`config.mk`:
```
export PLATFORM = asap7
export DESIGN_NAME = sprite_blitter
export DESIGN_NICKNAME = d
export VERILOG_FILES = /design/src/rtl/blit_pkg.sv /design/src/rtl/blit_raster_counter.sv /design/src/rtl/sprite_blitter.sv
export SDC_FILE = /design/constraint.sdc
export NUM_CORES = 1
export LEC_CHECK = 0
export BUFFER_PORTS_ARGS = -buffer_cell BUFx2_ASAP7_75t_R
export CAP_MARGIN = 10
export CORE_ASPECT_RATIO = 0.75
export CORE_UTILIZATION = 64
export CORNER = WC
export DETAILED_ROUTE_END_ITERATION = 10
export PLACE_DENSITY = 0.88
export SYNTH_ARGS = -nofsm -noshare
export SYNTH_HDL_FRONTEND = slang
export SYNTH_SLANG_ARGS = --single-unit
```
`constraint.sdc`:
```
# times in ps, capacitances in fF
create_clock -name clk -period 2240 [get_ports clk]
set_clock_uncertainty 10 [all_clocks]
set_input_delay 112 -clock clk [delete_from_list [all_inputs] [get_ports clk]]
set_output_delay 112 -clock clk [all_outputs]
set_load 3 [all_outputs]
```
`src/rtl/blit_pkg.sv`:
```
// Shared constants and types for the sprite blitter.
package blit_pkg;

    localparam logic [1:0] MODE_OPAQUE = 2'b00;
    localparam logic [1:0] MODE_KEY    = 2'b01;
    localparam logic [1:0] MODE_FILL   = 2'b10;

    localparam int DEF_SCREEN_W = 160;
    localparam int DEF_SCREEN_H = 120;

    localparam logic [2:0] BLACK = 3'b000;

    typedef enum logic [1:0] {
        ST_IDLE,
        ST_SCAN,
        ST_DRAIN,
        ST_DONE
    } blit_state_t;

    // Counter width able to hold 0..n-1 (at least one bit).
    function automatic int cnt_width(input int n);
        return (n > 1) ? $clog2(n) : 1;
    endfunction

endpackage

```
`src/rtl/blit_raster_counter.sv`:
```
// Row-major raster position generator: sprite column, row and linear ROM
// address, advanced together. The address is incremented, never multiplied.
module blit_raster_counter
    import blit_pkg::*;
#(
    parameter int SPR_W  = 160,
    parameter int SPR_H  = 120,
    parameter int ADDR_W = 15,
    localparam int SX_W  = cnt_width(SPR_W),
    localparam int SY_W  = cnt_width(SPR_H)
) (
    input  logic              clk,
    input  logic              resetn,
    input  logic              clear,
    input  logic              advance,
    output logic [SX_W-1:0]   sx,
    output logic [SY_W-1:0]   sy,
    output logic [ADDR_W-1:0] addr,
    output logic              last
);

    logic row_end;

    // Decode end of row and final pixel of the sprite.
    always_comb begin
        row_end = (sx == SX_W'(SPR_W - 1));
        last    = row_end && (sy == SY_W'(SPR_H - 1));
    end

    // Raster walk: column wraps into the next row, address tracks linearly.
    always_ff @(posedge clk) begin
        if (!resetn || clear) begin
            sx   <= '0;
            sy   <= '0;
            addr <= '0;
        end else if (advance) begin
            if (row_end) begin
                sx <= '0;
                sy <= sy + 1'b1;
            end else begin
                sx <= sx + 1'b1;
            end
            addr <= addr + 1'b1;
        end
    end

endmodule

```
`src/rtl/sprite_blitter.sv`:
```
// Sprite blitter: streams a SPR_W x SPR_H image out of a synchronous colour
// ROM onto the VGA plot interface at a latched origin, with clipping,
// colour-key transparency and solid-fill modes.
module sprite_blitter
    import blit_pkg::*;
#(
    parameter int SCREEN_W = DEF_SCREEN_W,
    parameter int SCREEN_H = DEF_SCREEN_H,
    parameter int X_W      = 8,
    parameter int Y_W      = 7,
    parameter int COLOUR_W = 3,
    parameter int SPR_W    = 160,
    parameter int SPR_H    = 120,
    parameter int ADDR_W   = 15,
    parameter int ROM_LAT  = 1
) (
    input  logic                clk,
    input  logic                resetn,
    input  logic                start,
    input  logic [X_W-1:0]      x_origin,
    input  logic [Y_W-1:0]      y_origin,
    input  logic [1:0]          mode,
    input  logic [COLOUR_W-1:0] key_colour,
    input  logic [COLOUR_W-1:0] fill_colour,
    output logic [ADDR_W-1:0]   rom_addr,
    input  logic [COLOUR_W-1:0] rom_q,
    output logic [X_W-1:0]      x_to_vga,
    output logic [Y_W-1:0]      y_to_vga,
    output logic [COLOUR_W-1:0] colour_to_vga,
    output logic                plot,
    output logic                busy,
    output logic                done
);

    localparam int SX_W = cnt_width(SPR_W);
    localparam int SY_W = cnt_width(SPR_H);
    localparam int XS_W = X_W + 1;
    localparam int YS_W = Y_W + 1;
    localparam int DC_W = cnt_width(ROM_LAT + 1);

    blit_state_t state, state_next;

    logic                accept;
    logic                advance;
    logic                last;
    logic [SX_W-1:0]     sx;
    logic [SY_W-1:0]     sy;
    logic [DC_W-1:0]     drain_cnt;

    logic [X_W-1:0]      x_org;
    logic [Y_W-1:0]      y_org;
    logic [1:0]          mode_r;
    logic [COLOUR_W-1:0] key_r;
    logic [COLOUR_W-1:0] fill_r;

    logic                pv  [ROM_LAT];
    logic [SX_W-1:0]     psx [ROM_LAT];
    logic [SY_W-1:0]     psy [ROM_LAT];

    logic [XS_W-1:0]     sum_x;
    logic [YS_W-1:0]     sum_y;
    logic                draw;
    logic [COLOUR_W-1:0] pix_colour;

    blit_raster_counter #(
        .SPR_W  (SPR_W),
        .SPR_H  (SPR_H),
        .ADDR_W (ADDR_W)
    ) u_raster (
        .clk     (clk),
        .resetn  (resetn),
        .clear   (accept),
        .advance (advance),
        .sx      (sx),
        .sy      (sy),
        .addr    (rom_addr),
        .last    (last)
    );

    // State register.
    always_ff @(posedge clk) begin
        if (!resetn) state <= ST_IDLE;
        else         state <= state_next;
    end

    // Next-state and control decode.
    always_comb begin
        state_next = state;
        accept     = 1'b0;
        advance    = 1'b0;
        busy       = 1'b0;
        done       = 1'b0;
        unique case (state)
            ST_IDLE: begin
                if (start) begin
                    accept     = 1'b1;
                    state_next = ST_SCAN;
                end
            end
            ST_SCAN: begin
                busy = 1'b1;
                if (last) state_next = ST_DRAIN;
                else      advance    = 1'b1;
            end
            ST_DRAIN: begin
                busy = 1'b1;
                if (drain_cnt == DC_W'(ROM_LAT)) state_next = ST_DONE;
            end
            ST_DONE: begin
                done       = 1'b1;
                state_next = ST_IDLE;
            end
            default: state_next = ST_IDLE;
        endcase
    end

    // Drain timer: counts the ROM_LAT+1 cycles spent flushing the pipeline.
    always_ff @(posedge clk) begin
        if (!resetn || state != ST_DRAIN) drain_cnt <= '0;
        else                              drain_cnt <= drain_cnt + 1'b1;
    end

    // Configuration captured when a start is accepted.
    always_ff @(posedge clk) begin
        if (!resetn) begin
            x_org  <= '0;
            y_org  <= '0;
            mode_r <= MODE_OPAQUE;
            key_r  <= '0;
            fill_r <= '0;
        end else if (accept) begin
            x_org  <= x_origin;
            y_org  <= y_origin;
            mode_r <= mode;
            key_r  <= key_colour;
            fill_r <= fill_colour;
        end
    end

    // Delay line keeping position and valid aligned with the ROM read data.
    always_ff @(posedge clk) begin
        if (!resetn) begin
            for (int unsigned i = 0; i < ROM_LAT; i++) begin
                pv[i]  <= 1'b0;
                psx[i] <= '0;
                psy[i] <= '0;
            end
        end else begin
            pv[0]  <= (state == ST_SCAN);
            psx[0] <= sx;
            psy[0] <= sy;
            for (int unsigned i = 1; i < ROM_LAT; i++) begin
                pv[i]  <= pv[i-1];
                psx[i] <= psx[i-1];
                psy[i] <= psy[i-1];
            end
        end
    end

    // Screen position, clip, key and fill decode for the pixel now on rom_q.
    always_comb begin
        sum_x      = XS_W'(x_org) + XS_W'(psx[ROM_LAT-1]);
        sum_y      = YS_W'(y_org) + YS_W'(psy[ROM_LAT-1]);
        pix_colour = (mode_r == MODE_FILL) ? fill_r : rom_q;
        draw       = pv[ROM_LAT-1]
                     && (sum_x < XS_W'(SCREEN_W))
                     && (sum_y < YS_W'(SCREEN_H))
                     && !((mode_r == MODE_KEY) && (rom_q == key_r));
    end

    // Output register; coordinates and colour only move on a plotted pixel.
    always_ff @(posedge clk) begin
        if (!resetn) begin
            plot          <= 1'b0;
            x_to_vga      <= '0;
            y_to_vga      <= '0;
            colour_to_vga <= COLOUR_W'(BLACK);
        end else begin
            plot <= draw;
            if (draw) begin
                x_to_vga      <= sum_x[X_W-1:0];
                y_to_vga      <= sum_y[Y_W-1:0];
                colour_to_vga <= pix_colour;
            end
        end
    end

endmodule

```
Yosys cells after proc, flatten, opt, wreduce, memory -nomap -nowiden
Memories as Yosys holds them, arrays and structs flattened.
Cells that the tools add are included.
{"block": "word_totals", "ram_bits": 16, "ff_bits": 75, "in_bits": 29, "latchBits": 0, "mem_count": 3, "output_inout_bits": 36, "romBits": 0}
{"memory": "psx", "depth": 1, "word_bits": 8, "rd": 1, "rd_ports_with_merged_regs": 0, "write_ports": 1, "line": "sprite_blitter.sv:57", "text": "logic [SX_W-1:0] psx [ROM_LAT];"}
{"memory": "psy", "depth": 1, "word_bits": 7, "rd": 1, "rd_ports_with_merged_regs": 0, "write_ports": 1, "line": "sprite_blitter.sv:58", "text": "logic [SY_W-1:0] psy [ROM_LAT];"}
{"memory": "pv", "depth": 1, "word_bits": 1, "rd": 1, "rd_ports_with_merged_regs": 0, "write_ports": 1, "line": "sprite_blitter.sv:56", "text": "logic pv [ROM_LAT];"}
{"block": "classes", "n_mul": 0, "div": 0, "n_bitwise": 0, "add_sub_neg": 6, "n_reduce_logical": 16, "n_eq_ne": 12, "magnitude_cmp": 2, "mux": 20, "n_shift": 0}
{"cell": "2-to-1 mux 8 bit", "n": 2}
{"cell": "adder 15 x 1 -> 15 bit (second input constant)", "n": 1}
{"cell": "2-to-1 mux 1 bit", "n": 12}
{"cell": "adder 8 x 8 -> 9 bit", "n": 1}
{"cell": "less-than comparator 9 x 8 -> 1 bit (second input constant)", "n": 1}
{"cell": "adder 7 x 7 -> 8 bit", "n": 1}
{"cell": "adder 8 x 1 -> 8 bit (second input constant)", "n": 1}
{"cell": "== test 8 bit (second input constant)", "n": 1}
{"cell": "less-than comparator 8 x 7 -> 1 bit (second input constant)", "n": 1}
{"cell": "inequality test 2 bit (second input constant)", "n": 4}
{"cell": "case mux 2 bit (4 select lines)", "n": 1}
{"cell": "OR reduction 8 bit", "n": 1}
{"cell": "adder 7 x 1 -> 7 bit (second input constant)", "n": 1}
{"cell": "== test 7 bit (second input constant)", "n": 1}
{"cell": "2-to-1 mux 7 bit", "n": 1}
{"cell": "OR reduction 7 bit", "n": 1}
{"cell": "== test 2 bit (second input constant)", "n": 3}
{"cell": "2-to-1 mux 2 bit", "n": 3}
{"cell": "logical AND 1 bit", "n": 5}
{"cell": "== test 2 x 1 -> 1 bit (second input constant)", "n": 2}
{"cell": "== test 3 bit", "n": 1}
{"cell": "2-to-1 mux 3 bit", "n": 1}
{"cell": "AND reduction 3 bit", "n": 1}
{"cell": "zero test 1 bit", "n": 2}
{"cell": "6 further kinds", "n": 7}

Logic depth before layout (Yosys ltp)
{"block": "logic_depth", "ltp_word": 5, "ltp_mapped": 15}

Modules after synthesis
From an unflattened synthesis, not the netlist that was laid out.
{"block": "unflattened", "hier_cells": 553, "area_unflattened_um2": 71.500}
{"module": "sprite_blitter", "area_each_um2": 49.368, "cells_per_inst": 372, "n_inst": 1}
{"module": "blit_raster_counter", "area_each_um2": 22.132, "cells_per_inst": 181, "n_inst": 1}

Worst setup path before layout
No wires, ideal clock.
{"block": "synth_timing", "path_type": "register to register", "from": "memory psy[0][2] (netlist bit)", "to": "register x_to_vga[0]", "path_slack_ps": 1508.8, "setup_time_ps": 27.3, "t_arrival_ps": 693.9, "path_stages_with_launch": 15, "cell_sequence": "DFFHQNx1 > BUFx2 > OR2x2 > AO221x1 > MAJx2 > MAJx2 > INVx1 > FAx1 > AOI211x1 > AO211x2 > BUFx3 > BUFx3 > AO211x2 > OA211x2 > BUFx3"}
{"block": "synth_between", "elab_chain_len": 5}
{"item": "from (decl)", "line": "sprite_blitter.sv:58"}
{"item": "memory (1 x 7 bit)"}
{"item": "adder 7 x 7 -> 8 bit", "line": "sprite_blitter.sv:163", "text": "sum_y = YS_W'(y_org) + YS_W'(psy[ROM_LAT-1]);"}
{"item": "less-than comparator 8 x 7 -> 1 bit", "line": "sprite_blitter.sv:167", "text": "&& (sum_y < YS_W'(SCREEN_H))"}
{"item": "logical AND 1 bit", "line": "sprite_blitter.sv:167"}
{"item": "logical AND 1 bit", "line": "sprite_blitter.sv:168", "text": "&& !((mode_r == MODE_KEY) && (rom_q == key_r));"}
{"item": "to (signal assigned)", "line": "sprite_blitter.sv:181", "text": "x_to_vga <= sum_x[X_W-1:0];"}
{"item": "to (decl)", "line": "sprite_blitter.sv:27", "text": "output logic [X_W-1:0] x_to_vga,"}
Every way passes these cells.
A chain may end at the register's enable or synchronous reset.

Worst setup path after layout
{"block": "layout_timing", "from": "register y_org[2]", "to": "register x_to_vga[2]"}
{"block": "layout_between", "elab_chain_len": 4}
{"item": "from (decl)", "line": "sprite_blitter.sv:51", "text": "logic [Y_W-1:0] y_org;"}
{"item": "from (signal assigned)", "line": "sprite_blitter.sv:133", "text": "y_org <= y_origin;"}
{"item": "adder 7 x 7 -> 8 bit", "line": "sprite_blitter.sv:163"}
{"item": "less-than comparator 8 x 7 -> 1 bit", "line": "sprite_blitter.sv:167"}
{"item": "logical AND 1 bit", "line": "sprite_blitter.sv:167"}
{"item": "logical AND 1 bit", "line": "sprite_blitter.sv:168"}
Every way passes these cells.

==> flow_summary.ini <==
[run_status]
status = finished clean

[clocking]
cts-root-buf = BUFx4
ctsResizeCount = 0
insertion_delay_ps = 97
clk_pin_slew_ps = 43
tritoncts = built
clock_path_buffers = 2
postCtsSetupBuffers = 0
ctsHtreeMaxLevel = 3
hold_buffers = 0
cts_sinks = 91
numCtsBuffers = 9

[routing]
wl_m3_um = 523
via_count = 4533
first_iter_violations = 140
postRouteAntennaNets = 0
routed_wl_um = 1110
wl_per_cell_um = 1.74
first_pass_iters = 3
avgViaCountPerCell = 7.08
wl_m4_um = 89
wl_m2_um = 449
drc = 0

[critical_path]
crit_type = flop to flop
arrival_ps = 823
path_buf_inv = 1
cp.depth = 10
worstSetupEndpointType = flop
reg2reg_from = y_org[2]
reg2reg_depth = 10
crit_path_top_delay_cell = DFFHQNx1
worst_setup_path_start_kind = flop
max_stage_delay_ps = 129
required_ps = 2305
path_delay_family = compound AO/OA/AOI/OAI gates
crit_chain = OR2x2, AO221x1, MAJx2, MAJx2, INVx1, FAx1, AOI211x1, AO211x2, AO211x2, OA211x2
cp_max_fo = 18
startpoint = y_org[2]

[timing]
fin_ws_ps = 1481
hold_viol = 0
fmax_mhz = 1320
setup_viol = 0
slew_violations = 0
hold_ws_ps = 48.0
slew_headroom = 0.210
rsz0062_at_grt = no
tns_ps = 0
min_period_ps = 759
worst_pin_slew_ps = 253
finalCritPeriodShare = 0.339

[grt]
grt.total_usage = 0.0876
grt_pass1_wl_um = 1870
grt_max_degree = 49
grt_overflow = 0
first_global_vias = 4268

[hold_path]
min_path_type = input pin to flop
min_from = key_colour[2]
holdPathStages = 2

[synth]
synth.ff_latch_count = 91
synthCells = 560
yosysUniqueCellTypes = 37
postSynthAreaPerCell_um2 = 0.131
syn_nets = 592
yosysWarnings = 1
seq_area_frac_synth = 0.361
syn_area_um2 = 73.5

[floorplan]
start_util = 0.651
fp.dieH_um = 11.3
dieArea_um2 = 162
rows = 34
die_w_um = 14.4
coreArea_um2 = 113
ioPinCount = 65

[power]
p_per_area_nw_per_um2 = 1300
peakVddDrop_mv = 0.392
total_power_uw = 101
leakagePower_uw = 0.982

[cells_and_area]
nets = 599
final_cell_mix = DFFHQNx1 (91), INVx1 (71), BUFx2 (66)
syn_to_final_growth_pct = 5.61
antenna_cells = 0
drive_above_1_share = 0.425
layout_commonest_cell = DFFHQNx1
fill_cells = 550

[placed_design]
gp_congestion = 0.531
place_hpwl_um = 827
dp_slack_ps = 1495
portBuffers = 64

[job]
cap_violations = 0
stage by stage:
step / area, um^2 / utilization / instances
floorplan: 73.5 / - / 560
global placement: 74.8 / 0.662 / 624
detailed placement: 74.8 / 0.662 / 624
CTS: 77.7 / 0.687 / 640
global route: 77.7 / 0.687 / 640
finish: 77.7 / 0.687 / 640
flip-flops by register name, indices dropped and copies added (netlist names):
name,flops
plot,1
u_raster.sx,8
psy,7
x_to_vga,8
psx,8
u_raster.addr,15
u_raster.sy,7
x_org,8
mode_r,2
key_r,3
colour_to_vga,3
fill_r,3
y_to_vga,7
state,2
drain_cnt,1
pv,1
y_org,7
power by group:
part,switching (uW),internal [uW],total (uW)
clock,13.6,15.3,28.9
combinational,13.1,11.9,25.7
sequential,3.34,43.0,46.6
total,30.1,70.2,101
Yosys cell counts:
| cell | number | area share |
|---|---|---|
| AOI211x1 | 3 | 0.0071 |
| AOI22x1 | 2 | 0.0040 |
| BUFx6f | 3 | 0.0059 |
| INVx1 | 71 | 0.042 |
| OA21x2 | 7 | 0.0097 |
| INVx2 | 1 | 0.00079 |
| AO211x2 | 16 | 0.051 |
| XNOR2x2 | 25 | 0.055 |
| AO221x1 | 4 | 0.0079 |
| AO21x1 | 10 | 0.012 |
| NAND2x1 | 34 | 0.040 |
| AO32x1 | 1 | 0.0016 |
| AO22x1 | 4 | 0.0071 |
| OA211x2 | 44 | 0.070 |
| BUFx3 | 14 | 0.017 |
| AND2x2 | 36 | 0.043 |
| XOR2x2 | 10 | 0.022 |
| BUFx2 | 53 | 0.053 |
| XNOR2x1 | 3 | 0.0071 |
| AOI221x1 | 1 | 0.0028 |
| NAND2x2 | 1 | 0.0020 |
| NOR2x1 | 13 | 0.015 |
| MAJx2 | 6 | 0.011 |
| OR4x1 | 7 | 0.0097 |
| OR2x2 | 11 | 0.013 |
| OR5x1 | 5 | 0.0079 |
| NAND3x1 | 4 | 0.0087 |
| FAx1 | 3 | 0.0083 |
| OA221x2 | 1 | 0.0032 |
| AND5x1 | 5 | 0.0079 |
| DFFHQNx1 | 91 | 0.36 |
| OR3x1 | 19 | 0.023 |
| AND4x1 | 13 | 0.018 |
| OA22x2 | 3 | 0.0059 |
| OAI21x1 | 10 | 0.016 |
| NOR3x1 | 1 | 0.0022 |
| AND3x1 | 25 | 0.030 |
layer usage:
layer,GRT usage,vias up,part of all wire
M1,-,1861,-
M2,0.193,2408,0.40
M3,0.169,217,0.47
M4,0.0337,47,0.080
M5,0.0339,0,0.043
M6,0,0,0
M7,0,-,0
path summary, 6_finish.rpt:
kind	to	slack (ps)
worst min-delay path	key_r[2]	48
worst min register to register	drain_cnt	80
worst max register to register	x_to_vga[2]	1481
worst max-delay path	x_to_vga[2]	1481
kinds of logic after synthesis:
kind of cell	count (synthesis)	share of synthesized area
adders and majority gates	9	0.0190
DFF	91	0.361
and+or+nand+nor	174	0.221
AOI/OAI and AO/OA	106	0.198
buffers and inverters	142	0.118
xor gates and xnor gates	38	0.0835
worst register-to-register path, stage delays in order, from the launching register on:
cell	delay, ps
DFFHQNx1	129
OR2x2	55
AO221x1	54
MAJx2	47
MAJx2	42
INVx1	19
FAx1	119
AOI211x1	57
AO211x2	103
AO211x2	63
OA211x2	40
area by class of cell:
class,instances,area (um^2),share of cell area
Multi-Input combinational cell,327,38.3,0.493
Tap cell,68,1.98,0.0255
Clock inverter,3,0.773,0.00995
Inverter,72,3.16,0.0407
Sequential cell,91,26.5,0.342
Clock buffer,13,2.07,0.0267
Timing Repair Buffer,66,4.83,0.0621
No activity file was read; power rests on OpenSTA's default activity.
